**src/rtl/mskstate_stream_conv.sv**
```systemverilog
// Streaming converter between share-major W-bit words and the bit-interleaved
// masked state. LOAD packs words into state_out; UNLOAD emits state_in as words.
module mskstate_stream_conv #(
  parameter int unsigned Nbits      = 128,
  parameter int unsigned d          = 2,
  parameter int unsigned W          = 32,
  parameter bit          SHARE0_MSB = 1'b1
) (
  input  logic                 clk,
  input  logic                 rst_n,
  input  logic                 clear,
  input  logic                 start,
  input  logic                 mode_load,
  output logic                 busy,
  input  logic [W-1:0]         din_data,
  input  logic                 din_valid,
  output logic                 din_ready,
  output logic [d*Nbits-1:0]   state_out,
  output logic                 state_valid,
  input  logic                 state_ready,
  input  logic [d*Nbits-1:0]   state_in,
  output logic [W-1:0]         dout_data,
  output logic                 dout_valid,
  input  logic                 dout_ready
);

  localparam int unsigned NW    = Nbits / W;
  localparam int unsigned SBITS = d * Nbits;
  localparam int unsigned WCW   = (NW > 1) ? $clog2(NW) : 1;
  localparam int unsigned SCW   = (d > 1) ? $clog2(d) : 1;
  localparam int unsigned IW    = (SBITS > 1) ? $clog2(SBITS) : 1;
  localparam logic [WCW-1:0] WLAST = WCW'(NW - 1);
  localparam logic [SCW-1:0] SLAST = SCW'(d - 1);

  typedef enum logic [1:0] {
    S_IDLE,
    S_LOAD,
    S_LDONE,
    S_UNLOAD
  } state_e;

  state_e           state_q, state_d;
  logic [SBITS-1:0] sbuf_q, sbuf_d;
  logic [WCW-1:0]   wcnt_q, wcnt_d;
  logic [SCW-1:0]   scnt_q, scnt_d;
  logic [SBITS-1:0] deint;
  logic [IW-1:0]    word_base;
  logic             din_hs, dout_hs, last_word;

  function automatic int unsigned slot(input int unsigned i);
    return SHARE0_MSB ? (d - 1 - i) : i;
  endfunction

  // Share-major buffer position of the current word (scnt, wcnt).
  assign word_base = IW'((32'(scnt_q) * NW + 32'(wcnt_q)) * W);
  assign last_word = (scnt_q == SLAST) && (wcnt_q == WLAST);
  assign din_hs    = din_valid && din_ready && !clear;
  assign dout_hs   = dout_valid && dout_ready && !clear;
  assign dout_data = sbuf_q[word_base +: W];

  always_comb begin
    deint = '0;
    for (int unsigned i = 0; i < d; i++) begin
      for (int unsigned b = 0; b < Nbits; b++) begin
        deint[i*Nbits + b] = state_in[b*d + slot(i)];
      end
    end
  end

  always_comb begin
    state_out = '0;
    for (int unsigned i = 0; i < d; i++) begin
      for (int unsigned b = 0; b < Nbits; b++) begin
        state_out[b*d + slot(i)] = sbuf_q[i*Nbits + b];
      end
    end
  end

  always_ff @(posedge clk or negedge rst_n) begin
    if (!rst_n) begin
      state_q <= S_IDLE;
    end else begin
      state_q <= state_d;
    end
  end

  always_comb begin
    state_d = state_q;
    if (clear) begin
      state_d = S_IDLE;
    end else begin
      case (state_q)
        S_IDLE:   if (start) state_d = mode_load ? S_LOAD : S_UNLOAD;
        S_LOAD:   if (din_hs && last_word) state_d = S_LDONE;
        S_LDONE:  if (state_ready) state_d = S_IDLE;
        S_UNLOAD: if (dout_hs && last_word) state_d = S_IDLE;
        default:  state_d = S_IDLE;
      endcase
    end
  end

  always_comb begin
    busy        = (state_q != S_IDLE);
    din_ready   = (state_q == S_LOAD);
    state_valid = (state_q == S_LDONE);
    dout_valid  = (state_q == S_UNLOAD);
  end

  // clear zeroes the counters but keeps the buffer contents.
  always_comb begin
    sbuf_d = sbuf_q;
    wcnt_d = wcnt_q;
    scnt_d = scnt_q;
    if (clear) begin
      wcnt_d = '0;
      scnt_d = '0;
    end else if (state_q == S_IDLE) begin
      wcnt_d = '0;
      scnt_d = '0;
      if (start && !mode_load) sbuf_d = deint;
    end else if (din_hs || dout_hs) begin
      if (din_hs) sbuf_d[word_base +: W] = din_data;
      if (last_word) begin
        wcnt_d = '0;
        scnt_d = '0;
      end else if (wcnt_q == WLAST) begin
        wcnt_d = '0;
        scnt_d = scnt_q + SCW'(1);
      end else begin
        wcnt_d = wcnt_q + WCW'(1);
      end
    end
  end

  always_ff @(posedge clk or negedge rst_n) begin
    if (!rst_n) begin
      sbuf_q <= '0;
      wcnt_q <= '0;
      scnt_q <= '0;
    end else begin
      sbuf_q <= sbuf_d;
      wcnt_q <= wcnt_d;
      scnt_q <= scnt_d;
    end
  end

endmodule

```
**config.mk**
```make
export PLATFORM = ihp-sg13g2
export DESIGN_NAME = mskstate_stream_conv
export DESIGN_NICKNAME = d
export VERILOG_FILES = /design/src/rtl/mskstate_stream_conv.sv
export SDC_FILE = /design/constraint.sdc
export NUM_CORES = 1
export LEC_CHECK = 0
export BUFFER_PORTS_ARGS = -buffer_cell sg13g2_buf_2
export CORE_MARGIN = 20
export CORE_UTILIZATION = 53
export DETAILED_ROUTE_END_ITERATION = 16
export PLACE_DENSITY = 0.9
export SYNTH_ARGS = -nofsm -noshare
export SYNTH_HDL_FRONTEND = slang
export SYNTH_SLANG_ARGS = --single-unit
```
**constraint.sdc**
```tcl
create_clock -name clk -period 1.4 [get_ports clk]
set_input_delay 0.14 -clock clk [delete_from_list [all_inputs] [get_ports clk]]
set_output_delay 0.14 -clock clk [all_outputs]
set_load 0.005 [all_outputs]
```
Word-level counts from Yosys, hierarchy flattened
Index checks and enable logic that the tools add are counted.
{"block": "totals", "reg_bits": 261, "inputBits": 296, "output_inout_bits": 292, "wordCells": 63}
{"block": "classes", "addsub": 4, "eq_ne": 9, "shift": 3, "muxes": 22, "bitwise_logic": 1, "n_reduce_logical": 20}
{"operator": "$mux 256", "n": 4}
{"operator": "$bwmux 256", "n": 1}
{"operator": "$shift 32x10->256 const A", "n": 1}
{"operator": "$shiftx 256x9->32", "n": 1}
{"operator": "$shiftx 32x10->256", "n": 1}
{"operator": "$mux 2", "n": 11}
{"operator": "$neg 8->10", "n": 1}
{"operator": "$ne 3x2->1 const B", "n": 3}
{"operator": "$logic_and 1x1->1", "n": 8}
{"operator": "$pmux 2 s4", "n": 1}
{"operator": "$reduce_and 4->1", "n": 2}
{"operator": "$eq 2x2->1 const B", "n": 3}
{"operator": "$reduce_bool 2->1", "n": 3}
{"operator": "$mux 1", "n": 5}
{"operator": "$reduce_bool 4->1", "n": 1}
{"operator": "$add 3x2->3", "n": 1}
{"operator": "$ne 3x3->1 const B", "n": 1}
{"operator": "$reduce_bool 3->1", "n": 1}
{"operator": "$add 2x1->2 const B", "n": 1}
{"operator": "$eq 2x1->1 const B", "n": 1}
{"operator": "$logic_not 1->1", "n": 2}
{"operator": "$logic_not 2->1", "n": 1}
{"operator": "$ne 2x1->1 const B", "n": 1}
{"operator": "$reduce_and 2->1", "n": 1}
{"operator": "3 further kinds", "n": 3}

Longest topological paths before layout
Gate-level depths: netlist of run 1.
{"block": "depth", "ltp_word": 7, "depth_mapped": 9, "mapped_depth_nobuf": 5}

Least setup slack after synthesis of run 1
Ideal clock, no wire load.
{"block": "synth_path", "path_kind": "register -> output", "from": "register wcnt_q[1]", "to": "output dout_data[0]", "arrival_time_ps": 943, "required_ps": 1260, "path_slack_ps": 317, "path_stages_with_launch": 6, "cell_sequence": "dfrbpq_1 buf_4 buf_4 buf_4 mux4_1 mux2_1"}
{"block": "synth_via", "elab_chain_len": 2}
{"item": "start, declared", "line_no": "44", "source": "logic [WCW-1:0] wcnt_q, wcnt_d;"}
{"item": "start signal, assigned", "line_no": "142", "source": "wcnt_q <= wcnt_d;"}
{"item": "$add 3x2->3", "line_no": "55", "source": "assign word_base = IW'((32'(scnt_q) * NW + 32'(wcnt_q)) * W);"}
{"item": "$shiftx 256x9->32", "line_no": "59", "source": "assign dout_data = sbuf_q[word_base +: W];"}
{"item": "end, declared", "line_no": "22", "source": "output logic [W-1:0] dout_data,"}
Every way passes these cells.

Final worst setup path of run 1
{"block": "layout_path", "from": "register wcnt_q[1]", "to": "register sbuf_q[78]"}
{"block": "layout_via", "elab_chain_len": 7}
{"item": "$add 3x2->3 *", "line_no": "55"}
{"item": "$neg 8->10 *", "line_no": "122", "source": "if (din_hs) sbuf_d[word_base +: W] = din_data;"}
{"item": "$shiftx 32x10->256 or $shift 32x10->256 (tied branches)", "line_no": "122"}
{"item": "$bwmux 256 *", "line_no": "122"}
{"item": "$mux 256 *", "line_no": "122"}
{"item": "$mux 256 *", "line_no": "121", "source": "end else if (din_hs || dout_hs) begin"}
{"item": "$mux 256 *", "line_no": "117", "source": "end else if (state_q == S_IDLE) begin"}
{"item": "end signal, assigned", "line_no": "141", "source": "sbuf_q <= sbuf_d;"}
{"item": "end, declared", "line_no": "43", "source": "logic [SBITS-1:0] sbuf_q, sbuf_d;"}
Every way passes the cells marked *; elsewhere a longest branch is shown, timed or not. The select of a mux whose other input is x is not followed.
A chain may end at the register's enable or synchronous reset.

==> results by stage, run 1 <==
Outcome:
- The run finished, with violations left.
- The checks that failed: negative setup slack.

Timing:
- Derived from the worst setup path, the maximum achievable clock frequency is 684.2 MHz.
- The final cycle utilization of the critical path is 104.4%.
- The hold violation total from the final report is 0.
- The final-report max-slew violation count is 0.
- Setup repair after global routing could not meet its margin everywhere.
- Once routing completed, OpenROAD measured the worst setup slack at -0.06157 ns.
- The worst-case headroom to the max-slew limit is 87.01%.
- After layout, the minimum clock period comes to 1.462 ns.
- The worst clock skew is 0.006565 ns.
- The actual transition at the worst max-transition pin is 0.3257 ns.
- The max-fanout violation count came to 0.
- The count of final setup violators is 45.

Setup path:
- The most frequent cell on the critical path is sg13g2_buf_2.
- The highest fanout seen on the critical path is 6.
- The kind of critical path is register to register.
- The arrival time at the worst endpoint is 1.62 ns.
- The number of buffers and inverters on the critical path is 6.
- STA classifies the critical path endpoint as a register.
- The biggest cell delay along the critical path is 0.24 ns.
- The kind of start point of the critical path is a register.
- The critical path's slowest cell is sg13g2_dfrbpq_2.
- The required time reported for the critical path endpoint is 1.56 ns.
- The critical path goes through buf_2 > buf_8 > nor2b_2 > buf_2 > a21oi_2 > nand3b_1 > buf_2 > buf_16 > buf_16 > a22oi_1.
- The dominant delay contributor by cell family on the critical path is buffers and inverters.

Place:
- Detailed placement finished with a half-perimeter wire length of 81.43 mm.
- The number of placed instances, taps included, is 2397.
- In this run the tool buffered the top-level ports with 587 buffer cells.
- OpenSTA, run right after detailed placement, puts the worst setup slack at -0.2194 ns.
- The placement-stage cell area is 35160 um2.
- The congestion estimate from routability-driven global placement came to 0.6663.

Final layout:
- The count of cells in the finished layout, fillers not included, comes to 2485.
- Across the whole layout, storage elements account for 12790 um2.
- Measured on the finished design, the core utilization comes to 73.62%.
- The multi-input logic area is 11840 um2.
- The area growth from synthesis to layout is 35.43%.
- Fill cells in the final layout number 1978.
- The number of diodes added for antenna fixing is 0.
- The fraction of final layout cells with drive strength greater than 1 is 35.13%.
- The net count of the finished layout is 2775.
- After routing the design area is 38710 um2.

Routing:
- The uppermost layer routed is Metal5.
- For this run, the detailed router's first-pass iteration total came to 5.
- The number of violations reported at the end of detailed-routing iteration 0 is 1929.
- The total wirelength of the detailed-routed design is 107.1 mm.
- The detailed router placed 18500 vias in this run.
- The wire length on Metal3 is 45.41 mm.
- The number of design rule violations left after detail routing is 0.
- The detailed router put a total of 48.12 mm of wire on Metal2.
- In this run the remaining antenna-violating nets after routing total 0.
- Wire segments on Metal4 add up to 12.81 mm in the final route.
- The routed wirelength normalized by instance count is 43.09 um.
- The via-per-instance ratio is 7.444.

Power:
- The worst-case IR drop observed on VDD is 11780 uV.
- For this design the ratio of total power to cell area is 775.1 nW/um2.
- Overall power consumption after layout is estimated at 30.01 mW.
- The analysis attributes to cell leakage a power of 1286 nW.

Floorplanning:
- The initial utilization of the core area, before any placement, comes to 54.36%.
- The die is 272.2 um wide.
- After floorplanning, the core was divided into 60 placement rows.
- 588 I/O pins were placed.
- The area inside the core boundary is 52580 um2.
- The vertical die dimension is 272.2 um.
- The well-tap cell count is 0.
- The floorplan die area is 74110 um2.

Synth:
- The synthesized instance count is 1615.
- By area, the combinational part of the netlist is dominated by compound AO/OA/AOI/OAI gates.
- The synthesized netlist contains 27 unique library cells.
- The xor-xnor portion of the synthesized cell area is 0%.
- The synthesized netlist devotes 10.02% of its cell area to simple gates.
- The number of nets handed over by synthesis was 1911.
- The synthesized netlist devotes 16.83% of its cell area to compound gates.
- The area of the mapped netlist is 28580 um2.
- The share of synthesized area occupied by flip-flops and latches is 44.75%.
- The synthesized area per cell is 17.70 um2.
- The multiplexer share of the synthesized area is 14.50%.
- For this run, the number of Yosys warnings is 1.
- Counting flops and latches in the post-synthesis netlist gives 261.

Global route:
- The number of global-route vias before repair is 16920.
- Entering global routing, the biggest net connects 9 pins.
- In the global route stage, overall resource usage came out at 17.77%.
- For this run the aggregate overflow at the end of global routing stands at 0.
- The first global-routing pass estimated 147.1 mm of wire.
- The initial antenna violation count came to 0.

CTS:
- For this design, the sink count on the clock tree is 261.
- TritonCTS built the clock tree.
- The cell sitting at the root of the clock tree is a sg13g2_buf_8.
- The H-tree depth is 3.
- Counting along the longest clock path gives a buffer depth of 3.
- For the worst-skew pair, the clock arrives at the later sink with an insertion delay of 0.30 ns.
- The number of clock buffers added by TritonCTS is 42.
- The clock-pin slew on the worst setup and hold paths is 0.03 ns.
- The cts-stage hold buffer count is 0.

Min path:
- The path category of the worst min-delay check is input port to register.

Job:
- The max-cap violation count is 0.
==> path summary, 6_finish.rpt <==
path / from / slack, ns / endpoint / cells after the start
worst min register to register: sbuf_q[53]$_DFFE_PN0P_ / 0.32 / sbuf_q[53]$_DFFE_PN0P_ / 2
max in group asynchronous: rst_n / 0.70 / sbuf_q[94]$_DFFE_PN0P_ / 3
min in group asynchronous: rst_n / 0.32 / sbuf_q[35]$_DFFE_PN0P_ / 2
worst min-delay path: state_in[237] / 0.07 / sbuf_q[118]$_DFFE_PN0P_ / 3
worst max-delay path: wcnt_q[1]$_DFFE_PN0P_ / -0.06 / sbuf_q[78]$_DFFE_PN0P_ / 10
worst max register to register: wcnt_q[1]$_DFFE_PN0P_ / -0.06 / sbuf_q[78]$_DFFE_PN0P_ / 10
==> sequential cells by signal, indices dropped and copies added, names as in the netlist <==
register,flops
wcnt_q,2
state_q,2
scnt_q,1
sbuf_q,256
==> power by group <==
group          switching (mW)  total, mW  internal [mW]
Sequential               1.76       15.0           13.2
Clock                    2.43       7.09           4.66
Combinational            3.78       7.95           4.17
==> Yosys cell counts (all sizes together) <==
library cell	instances	area share (%)
a21o	38	1.7
a21oi	7	0.22
a221oi	1	0.051
a22oi	226	8.6
and2	5	0.16
and3	1	0.044
buf	168	9.5
dfrbpq	261	45
inv	230	4.4
mux2	94	6.0
mux4	64	8.5
nand2	7	0.18
nand2b	2	0.063
nand3	200	6.3
nand3b	3	0.13
nor2	71	1.8
nor2b	38	1.2
o21ai	198	6.3
or3	1	0.044
==> worst min-delay path: cells and delay by family <==
family | cells | cell delay [ns]
compound gates | 2 | 0.14
buf+inv | 1 | 0.06
==> routing by layer <==
| layer | global-route usage [%] | vias up |
|---|---|---|
| Metal5 | 0.1591 | - |
| Metal4 | 2.530 | 66 |
| Metal3 | 26.99 | 1800 |
| Metal2 | 43.32 | 8876 |
| Metal1 | - | 7756 |
==> metrics by stage <==
stage,setup TNS (ns),hold slack [ns]
after floorplan,0,0.2370
after global placement,0,0.2840
after detailed placement,-6.090,0.3038
after CTS,-0.2935,0.03433
after global routing,-8.834,0.03614
final,-0.5878,0.06723
==> timing repair <==
| item | CTS | global route |
|---|---|---|
| gates resized for setup | 64 | 105 |
| setup buffers | 16 | 25 |
| pin swaps | 3 | 51 |
| endpoints found under the setup margin | 125 | 221 |
==> cells in the final DEF (no fill, tap or decap) <==
cell               n
sg13g2_mux2_1     94
sg13g2_buf_4      36
sg13g2_inv_4       1
sg13g2_mux4_1     64
sg13g2_buf_8      88
sg13g2_a21oi_1     5
sg13g2_nor2_1     68
sg13g2_nand2_1     7
sg13g2_nand3b_1    3
sg13g2_nor2b_2     2
sg13g2_and2_2      1
sg13g2_inv_2       1
sg13g2_dfrbpq_1  257
sg13g2_and3_2      1
sg13g2_buf_1     180
sg13g2_nand3_1   200
sg13g2_or3_1       1
sg13g2_buf_16     62
sg13g2_a221oi_1    1
sg13g2_o21ai_1   198
sg13g2_nor2_2      3
sg13g2_inv_1     228
sg13g2_a22oi_1   226
sg13g2_buf_2     672
sg13g2_a21o_1     38
sg13g2_nor2b_1    36
sg13g2_a21oi_2     2
sg13g2_dfrbpq_2    4
sg13g2_and2_1      4
sg13g2_nand2b_1    2
==> cell families (layout without fill, tap and decap cells) <==
family / Yosys count / count (layout)
compound gates: 470 / 470
buf+inv: 398 / 1268
simple gates: 328 / 328
flops: 261 / 261
mux: 158 / 158
==> layout make-up <==
class                           instances  share of cell area (%)
Clock buffer                           50                   5.296
Timing Repair Buffer                  988                   27.80
Multi-Input combinational cell        956                   30.60
Sequential cell                       261                   33.05
Inverter                              230                   3.253
No activity file was read; power rests on OpenSTA's default activity.
==> run 2, diff against run 1 <==
--- a/config.mk
+++ b/config.mk
@@ -5,6 +5,7 @@
 export SDC_FILE = /design/constraint.sdc
 export NUM_CORES = 1
 export LEC_CHECK = 0
+export ABC_AREA = 1
 export BUFFER_PORTS_ARGS = -buffer_cell sg13g2_buf_2
 export CORE_MARGIN = 20
 export CORE_UTILIZATION = 53
==> constraint.sdc (replaced) <==
create_clock -name clk -period 1.67 [get_ports clk]
set_input_delay 0.167 -clock clk [delete_from_list [all_inputs] [get_ports clk]]
set_output_delay 0.167 -clock clk [all_outputs]
set_load 0.005 [all_outputs]
==> run 2 against run 1 <==
The run now ends clean. Wire length up 3.1%. Synthesized area up 4.4%. First-iteration DRC count down 1.2%. Critical path depth up 2. Hold slack better by 0.021 ns. Non-clock buffer count down 45. Combinational power up 58%. Fmax down 11%. Largest cell class is now multi-input gates. Highest routed layer unchanged.
==> results by stage, run 2 <==
Outcome:
- Status: completed (was complete, but fails checks).

Timing:
- The worst clock skew is 0.01472 ns (was 0.006565 ns).
- The count of final setup violators is 0 (was 45).
- The max-fanout violation count is 0 (unchanged).
- The hold violation total from the final report is 0 (unchanged).
- The post-route minimum period came to 1.637 ns (was 1.462 ns).
- The maximum frequency from static timing analysis is 611.0 MHz (was 684.2 MHz).
- The worst-case headroom to the max-slew limit is 88.05% (was 87.01%).
- The final cycle utilization of the critical path is 98.00% (was 104.4%).
- The final-report max-slew violation count is 0 (unchanged).
- The actual transition at the worst max-transition pin was 0.2997 ns (was 0.3257 ns).

Setup path:
- The number of stages on the worst setup path is 12 (was 10).
- The destination of the worst register-to-register timing path is sbuf_q[82]$_DFFE_PN0P_ (was sbuf_q[78]$_DFFE_PN0P_).
- The required time reported for the critical path endpoint is 1.85 ns (was 1.56 ns).
- The setup slack on the worst flop-to-flop path is 0.03 ns (was -0.06 ns).
- The highest fanout seen on the critical path was 8 (was 6).
- The type of destination of the critical path was a register (unchanged).
- The startpoint of the worst register-to-register path is wcnt_q[0]$_DFFE_PN0P_ (was wcnt_q[1]$_DFFE_PN0P_).
- The number of cells on the worst reg-to-reg path is 12 (was 10).
- The number of buffers and inverters on the critical path is 5 (was 6).
- The dominant delay contributor by cell family on the critical path is simple AND/OR/NAND/NOR gates (was buffers and inverters).
- The kind of critical path is register to register (unchanged).
- The critical path's slowest cell is sg13g2_dfrbpq_2 (unchanged).
- The kind of start point of the critical path is a register (unchanged).
- Cells traversed along the worst timing path: nor2_2 > inv_8 > nor2_2 > nor2_2 > buf_8 > buf_8 > buf_1 > buf_1 > nand3_1 > nand2_1 > nand2_1 > nand2_1 (was buf_2 > buf_8 > nor2b_2 > buf_2 > a21oi_2 > nand3b_1 > buf_2 > buf_16 > buf_16 > a22oi_1).
- The arrival time at the worst endpoint is 1.82 ns (was 1.62 ns).
- The biggest cell delay along the critical path came to 0.23 ns (was 0.24 ns).

Job:
- The max-cap violation count is 0 (unchanged).

Synth:
- The main combinational cell family by area after synthesis is simple AND/OR/NAND/NOR gates (was compound AO/OA/AOI/OAI gates).
- The most repeated cell in the gate-level netlist after synthesis is sg13g2_nand2_1 (was sg13g2_dfrbpq_1).
- The leading area contributor after synthesis is sg13g2_dfrbpq_1 (unchanged).
- The xor-xnor portion of the synthesized cell area is 0% (unchanged).
- The number of warnings issued by yosys is 1 (unchanged).
- The total nets after synthesis is 2592 (was 1911).
- The area fraction in compound gates after synthesis is 12.69% (was 16.83%).
- The multiplexer share of the synthesized area is 0% (was 14.50%).
- The synthesized instance count is 2296 (was 1615).
- The post-synthesis share of cell area spent on and, or, nand and nor gates is 33.06% (was 10.02%).
- The synthesized area per cell came to 13.00 um2 (was 17.70 um2).
- The share of Yosys cell area claimed by the top area cell type is 42.84% (was 44.75%).
- The area of the mapped netlist was 29850 um2 (was 28580 um2).
- The most frequently used flop master after synthesis is sg13g2_dfrbpq_1 (unchanged).
- The number of storage elements in the synthesis netlist is 261 (unchanged).
- Synth top cells by count: 950 x sg13g2_nand2_1, 261 x sg13g2_dfrbpq_1, 167 x sg13g2_inv_1 (was 261 x sg13g2_dfrbpq_1, 228 x sg13g2_inv_1, 226 x sg13g2_a22oi_1).
- The count of different cell masters after synthesis was 24 (was 27).
- Leading cell types by total area after synthesis: sg13g2_dfrbpq_1 43%, sg13g2_nand2_1 23%, sg13g2_o21ai_1 4.3%, sg13g2_a22oi_1 3.6%, sg13g2_nor2_1 3.5% (was sg13g2_dfrbpq_1 45%, sg13g2_a22oi_1 8.6%, sg13g2_mux4_1 8.5%, sg13g2_nand3_1 6.3%, sg13g2_o21ai_1 6.3%).
- The share of synthesized area occupied by flip-flops and latches was 42.84% (was 44.75%).

Routing:
- The routed wirelength normalized by instance count was 35.49 um (was 43.09 um).
- The routed length on Metal2 was 46.34 mm (was 48.12 mm).
- The total wirelength of the detailed-routed design is 110.4 mm (was 107.1 mm).
- The number of design rule violations left after detail routing is 0 (unchanged).
- The first-pass iteration count of the detailed router is 5 (unchanged).
- The count of antenna-violating nets left after detailed routing is 0 (unchanged).
- The total via count in the routed design is 20500 (was 18500).
- The wire length on Metal3 was 48.50 mm (was 45.41 mm).
- The number of violations reported at the end of detailed-routing iteration 0 is 1906 (was 1929).
- The length of routed Metal4 wiring is 14.91 mm (was 12.81 mm).
- The via-per-instance ratio was 6.589 (was 7.444).

Floorplanning:
- The vertical die dimension was 277.3 um (was 272.2 um).
- The number of ports placed on the die boundary is 588 (unchanged).
- The count of standard-cell rows was 62 (was 60).
- The floorplan die area came to 76900 um2 (was 74110 um2).
- The initial cell density of the core was 53.71% (was 54.36%).
- The well-tap cell count is 0 (unchanged).
- The area inside the core boundary is 55570 um2 (was 52580 um2).
- The die width is 277.3 um (was 272.2 um).

Final layout:
- The area growth from synthesis to layout is 27.69% (was 35.43%).
- Largest registers ranked by flip-flop count: sbuf_q: 256 flops, state_q: 2 flops, wcnt_q: 2 flops (unchanged).
- The most common cell after layout, fill and taps aside is sg13g2_nand2_1 (was sg13g2_buf_2).
- The flip-flop count of the largest register, all copies and words added is 256 (unchanged).
- Highest-count cells in the layout ignoring fill and taps: 947 x sg13g2_nand2_1, 651 x sg13g2_buf_2, 259 x sg13g2_dfrbpq_1 (was 672 x sg13g2_buf_2, 257 x sg13g2_dfrbpq_1, 228 x sg13g2_inv_1).
- The number of nets at the end of the flow is 3401 (was 2775).
- The number of diodes added for antenna fixing came to 0 (unchanged).
- The post-layout utilization of the core came to 68.58% (was 73.62%).
- The fraction of final layout cells with drive strength greater than 1 was 24.91% (was 35.13%).
- The top register by number of flip-flops is sbuf_q (unchanged).
- The post-route standard cell area excluding fillers was 38110 um2 (was 38710 um2).

Min path:
- The path category of the worst min-delay check is input port to register (unchanged).
- The worst hold endpoint is sbuf_q[7]$_DFFE_PN0P_ (was sbuf_q[118]$_DFFE_PN0P_).
- The number of cells on the worst hold path was 3 (unchanged).
- The hold path startpoint is state_in[15] (was state_in[237]).

CTS:
- The CTS root buffer is sg13g2_buf_8 (unchanged).
- The cts-stage hold buffer count is 0 (unchanged).
- The clock tree buffer depth is 3 (unchanged).
- The clock tree from TritonCTS is done (unchanged).
- The total number of clock tree sinks is 261 (unchanged).
- The clock-pin slew on the worst setup and hold paths is 0.03 ns (about the same).
- The TritonCTS buffer count is 42 (unchanged).
- The clock latency on the worst-skew pair is 0.31 ns (was 0.30 ns).
- The H-tree depth was 3 (unchanged).

Power:
- The net switching component of the power is 11.33 mW (was 7.966 mW).
- The combinational share of power is 38.7% (was 26.5%).
- The power share of the sequential group is 43.2% (was 49.9%).
- The cell-internal power came to 21.35 mW (was 22.04 mW).
- The leakage power is 1383 nW (was 1286 nW).
- The total design power is 32.67 mW (was 30.01 mW).
- The switching part of the total power is 34.66% (was 26.55%).
- The relative contribution of the clock network to total power came to 18.2% (was 23.6%).
- The maximum vdd drop came to 26350 uV (was 11780 uV).
- The ratio of total power to cell area came to 857.3 nW/um2 (was 775.1 nW/um2).

Global route:
- The maximum number of pins on one net before global-route repair is 9 (unchanged).
- The global-route wire length before repair is 154.5 mm (was 147.1 mm).
- The remaining global-route overflow was 0 (unchanged).
- The aggregate global-route resource usage is 17.84% (was 17.77%).
- The number of global-route vias before repair was 19050 (was 16920).
- The initial antenna violation count is 0 (unchanged).

Place:
- The placement-stage cell area is 35730 um2 (was 35160 um2).
- The number of buffers inserted by port buffering is 587 (unchanged).
- The weighted congestion reported at the end of routability-driven placement is 0.6340 (was 0.6663).
- The half-perimeter wire length after placement came to 88.92 mm (was 81.43 mm).
[run 2: worst reg2reg max path: stages (launching register included)]
cell and delay (ns):
sg13g2_dfrbpq_2 0.23, sg13g2_nor2_2 0.18, sg13g2_inv_8 0.06, sg13g2_nor2_2 0.20, sg13g2_nor2_2 0.14, sg13g2_buf_8 0.11
sg13g2_buf_8 0.09, sg13g2_buf_1 0.08, sg13g2_buf_1 0.14, sg13g2_nand3_1 0.07, sg13g2_nand2_1 0.09, sg13g2_nand2_1 0.08
sg13g2_nand2_1 0.06
[run 2: cells by family (layout without fill, tap and decap cells)]
kind of cell           after synthesis  after routing
AO/OA/AOI/OAI                      379            379
AND/OR/NAND/NOR                   1299           1299
buffers and inverters              357           1172
flip-flops                         261            261
[run 2: what timing repair did]
item                       in CTS  in global routing
setup buffers                   4                  6
setup endpoints to repair      36                 63
gates cloned                    0                  0
pin swaps                       1                  5
gates resized for setup        19                 40
[run 2: final cells by class]
| class | instances | area, um2 |
|---|---|---|
| multi-input combinational | 1678 | 13680 |
| clock buffer | 50 | 2050 |
| fill | 2633 | 17460 |
| inverter | 179 | 1052 |
| timing repair buffer | 943 | 8544 |
| sequential | 261 | 12790 |
[run 2: through the flow]
step | setup TNS (ns) | hold slack, ns | setup slack [ns] | cells
2_1_floorplan | 0 | 0.2640 | 0.5199 | 2296
3_3_place_gp | 0 | 0.2906 | 0.04764 | 3051
3_5_place_dp | -0.007316 | 0.2947 | -0.007316 | 3051
4_1_cts | -0.03471 | 0.05804 | -0.01656 | 3105
5_1_grt | -0.1111 | 0.04771 | -0.03304 | 3111
6_report | 0 | 0.08806 | 0.03341 | 3111
[run 2: metal layers]
layer | global-route usage, % | part of all wire (%)
Metal5 | 0.1473 | 0.61
Metal4 | 3.170 | 14
Metal3 | 28.26 | 44
Metal2 | 41.50 | 42
[run 2: worst max-delay path by stage]
stage	slack, ns	endpoint	startpoint
global placement	0.05	sbuf_q[23]$_DFFE_PN0P_	wcnt_q[0]$_DFFE_PN0P_
global route	-0.03	sbuf_q[82]$_DFFE_PN0P_	wcnt_q[0]$_DFFE_PN0P_
CTS	-0.02	dout_data[9]	wcnt_q[0]$_DFFE_PN0P_
detailed placement	-0.007	sbuf_q[22]$_DFFE_PN0P_	wcnt_q[1]$_DFFE_PN0P_
finish	0.03	sbuf_q[82]$_DFFE_PN0P_	wcnt_q[0]$_DFFE_PN0P_
floorplan	0.52	sbuf_q[10]$_DFFE_PN0P_	wcnt_q[0]$_DFFE_PN0P_
[run 2: power groups by stage]
stage,Combinational (mW),Clock (mW),Sequential (mW)
global placement,11.5,0,13.9
floorplan,6.52,0,13.4
CTS,12.1,5.88,14.0
detailed placement,11.9,0,14.0
global route,13.5,6.11,14.2
finish,12.6,5.94,14.1
==> run 3, diff against run 2 <==
--- a/config.mk
+++ b/config.mk
@@ -10,6 +10,7 @@
 export CORE_MARGIN = 20
 export CORE_UTILIZATION = 53
 export DETAILED_ROUTE_END_ITERATION = 16
+export HOLD_SLACK_MARGIN = 0.15
 export PLACE_DENSITY = 0.9
 export SYNTH_ARGS = -nofsm -noshare
 export SYNTH_HDL_FRONTEND = slang
==> run 3 against run 2 <==
The run now ends with negative setup slack unresolved. Non-clock buffer count grew 261. Sequential cell count is the same. Core utilization grew 7.6 points. Combinational power grew 9.5%. Clock skew grew 0.0025 ns.
==> results by stage, run 3 (synthesis results as in run 2) <==
Outcome:
- Status: complete, but fails checks (was completed).
- The final reports fail on negative setup slack.

Final layout:
- The layout filler cell count came to 2111 (was 2633).
- The fraction of final layout cells with drive strength greater than 1 is 23.07% (was 24.91%).
- The post-route standard cell area excluding fillers is 42340 um2 (was 38110 um2).
- The flip-flop count of the largest register, all copies and words added is 256 (unchanged).
- The number of diodes added for antenna fixing was 0 (unchanged).
- The post-layout utilization of the core is 76.19% (was 68.58%).
- The area growth from synthesis to layout is 41.85% (was 27.69%).
- Highest-count cells in the layout ignoring fill and taps: 947 x sg13g2_nand2_1, 650 x sg13g2_buf_2, 259 x sg13g2_dfrbpq_1 (was 947 x sg13g2_nand2_1, 651 x sg13g2_buf_2, 259 x sg13g2_dfrbpq_1).
- The number of nets at the end of the flow is 3662 (was 3401).
- The top register by number of flip-flops is sbuf_q (unchanged).
- The most common cell after layout, fill and taps aside is sg13g2_nand2_1 (unchanged).
- Largest registers ranked by flip-flop count: sbuf_q: 256 flops, state_q: 2 flops, wcnt_q: 2 flops (unchanged).
- The count of placed standard cells in the final layout, fillers left out is 3372 (was 3111).

Power:
- The combinational share of power is 40.6% (was 38.7%).
- The net switching component of the power was 12.35 mW (was 11.33 mW).
- The cell-internal power was 21.76 mW (was 21.35 mW).
- The ratio of total power to cell area came to 805.7 nW/um2 (was 857.3 nW/um2).
- The total design power is 34.12 mW (was 32.67 mW).
- The switching part of the total power is 36.20% (was 34.66%).
- The leakage power is 1258 nW (was 1383 nW).
- The power share of the sequential group is 41.8% (was 43.2%).
- The relative contribution of the clock network to total power is 17.7% (was 18.2%).
- The maximum vdd drop is 29710 uV (was 26350 uV).

Global route:
- The number of global-route vias before repair is 21510 (was 19050).
- The highest-utilization routing layer at the global route stage is Metal2 (unchanged).
- The remaining global-route overflow is 0 (unchanged).
- The initial antenna violation count came to 0 (unchanged).
- The Metal2 usage is 49.22% (was 41.50%).
- The aggregate global-route resource usage is 21.01% (was 17.84%).
- The maximum number of pins on one net before global-route repair is 9 (unchanged).
- The Metal4 layer usage reported by global route is 7.629% (was 3.170%).
- The global-route wire length before repair is 180.6 mm (was 154.5 mm).
- The Metal3 usage in global routing was 30.04% (was 28.26%).

CTS:
- The clock tree from TritonCTS is done (unchanged).
- The clock latency on the worst-skew pair is 0.32 ns (was 0.31 ns).
- The clock tree buffer depth is 3 (unchanged).
- The TritonCTS buffer count came to 42 (unchanged).
- The total number of clock tree sinks is 261 (unchanged).
- The CTS root buffer is sg13g2_buf_8 (unchanged).
- The H-tree depth is 3 (unchanged).
- The clock-pin slew on the worst setup and hold paths was 0.03 ns (about the same).

Routing:
- The total via count in the routed design came to 23580 (was 20500).
- The routed wirelength normalized by instance count is 38.77 um (was 35.49 um).
- The first-pass iteration count of the detailed router was 5 (unchanged).
- The total wirelength of the detailed-routed design came to 130.7 mm (was 110.4 mm).
- The number of design rule violations left after detail routing is 0 (unchanged).
- The number of violations reported at the end of detailed-routing iteration 0 was 2716 (was 1906).
- The count of antenna-violating nets left after detailed routing is 0 (unchanged).
- The via-per-instance ratio is 6.994 (was 6.589).

Place:
- The pre-CTS worst setup slack is -0.007316 ns (unchanged).
- The weighted congestion reported at the end of routability-driven placement is 0.6340 (unchanged).
- The number of buffers inserted by port buffering was 587 (unchanged).
- The placement-stage cell area is 35730 um2 (unchanged).
- The half-perimeter wire length after placement is 88.92 mm (unchanged).
- The cell count after placement came to 3051 (unchanged).

Floorplanning:
- The number of ports placed on the die boundary is 588 (unchanged).
- The area inside the core boundary is 55570 um2 (unchanged).
- The well-tap cell count is 0 (unchanged).
- The floorplan die area is 76900 um2 (unchanged).
- The vertical die dimension was 277.3 um (unchanged).
- The initial cell density of the core is 53.71% (unchanged).
- The die width is 277.3 um (unchanged).
- The count of standard-cell rows was 62 (unchanged).

Setup path:
- The arrival time at the worst endpoint came to 1.83 ns (was 1.82 ns).
- The kind of start point of the critical path is an input port (was register).
- The required time reported for the critical path endpoint was 1.82 ns (was 1.85 ns).
- The type of destination of the critical path is a register (unchanged).
- The highest fanout seen on the critical path is 8 (unchanged).
- The startpoint of the worst register-to-register path is wcnt_q[0]$_DFFE_PN0P_ (unchanged).
- The kind of critical path is input port to register (was register to register).
- The startpoint of the worst setup timing path is clear (was wcnt_q[0]$_DFFE_PN0P_).

Timing:
- The maximum frequency from static timing analysis was 593.5 MHz (was 611.0 MHz).
- The worst-case headroom to the max-slew limit came to 87.31% (was 88.05%).
- The final-report max-slew violation count came to 0 (unchanged).
- The count of final setup violators is 1 (was 0).
- The hold violation total from the final report was 0 (unchanged).
- The worst clock skew is 0.01722 ns (was 0.01472 ns).
- The total negative setup slack is -0.01493 ns (was 0 ns).
- The post-route minimum period is 1.685 ns (was 1.637 ns).
- The actual transition at the worst max-transition pin is 0.3181 ns (was 0.2997 ns).
- The post-route worst setup slack is -0.01493 ns (was 0.03341 ns).
- The worst hold slack is 0.1844 ns (was 0.08806 ns).
- The final cycle utilization of the critical path is 100.9% (was 98.00%).
- Setup repair after global routing could not meet its margin everywhere.
- The max-fanout violation count is 0 (unchanged).

Job:
- The max-cap violation count is 0 (unchanged).

Min path:
- The path category of the worst min-delay check is input port to register (unchanged).
- The hold path startpoint is state_in[26] (was state_in[15]).
run 3: final timing paths:
kind                            depth (start not counted)                 endpoint  slack (ns)
max in group asynchronous                               5   sbuf_q[32]$_DFFE_PN0P_        0.54
worst min register to register                          2   sbuf_q[65]$_DFFE_PN0P_        0.31
worst max-delay path                                   10   sbuf_q[11]$_DFFE_PN0P_       -0.01
min in group asynchronous                               2  sbuf_q[136]$_DFFE_PN0P_        0.50
worst max register to register                          8   sbuf_q[24]$_DFFE_PN0P_        0.02
worst min-delay path                                    4  sbuf_q[141]$_DFFE_PN0P_        0.18
run 3: layer usage:
metal   routed length [um]  vias to the layer above
Metal5                1677                        -
Metal4               25030                      242
Metal3               51380                     2879
Metal2               52640                    10760
Metal1                   -                     9699
run 3: critical path: stages:
cell	delay, ns
sg13g2_dlygate4sd3_1	0.37
sg13g2_buf_2	0.11
sg13g2_inv_1	0.08
sg13g2_nand3_1	0.19
sg13g2_nand2_2	0.17
sg13g2_nand2b_1	0.12
sg13g2_buf_4	0.11
sg13g2_buf_2	0.12
sg13g2_buf_1	0.17
sg13g2_o21ai_1	0.22
run 3: timing repair:
item                       in CTS  in global routing
setup buffers                   4                 16
hold buffers                  251                  0
setup endpoints to repair      36                 83
hold endpoints to repair      256                  0
pin swaps                       1                 10
gates resized for setup        19                 50
cloned                          0                  0
run 3: power groups by stage:
stage	Clock (mW)	Combinational, mW	Sequential, mW
2_1_floorplan	0	6.52	13.4
3_3_place_gp	0	11.5	13.9
3_5_place_dp	0	11.9	14.0
4_1_cts	5.88	12.4	14.0
5_1_grt	6.18	14.5	14.3
6_report	6.03	13.8	14.2
run 3: layout make-up:
| type | instances | area (um2) | area share [%] |
|---|---|---|---|
| clock buffers | 50 | 2050 | 4.842 |
| inverters | 179 | 1052 | 2.485 |
| multi-input cells | 1678 | 13690 | 32.33 |
| flip-flops and latches | 261 | 12790 | 30.21 |
| repair buffers | 1204 | 12760 | 30.13 |
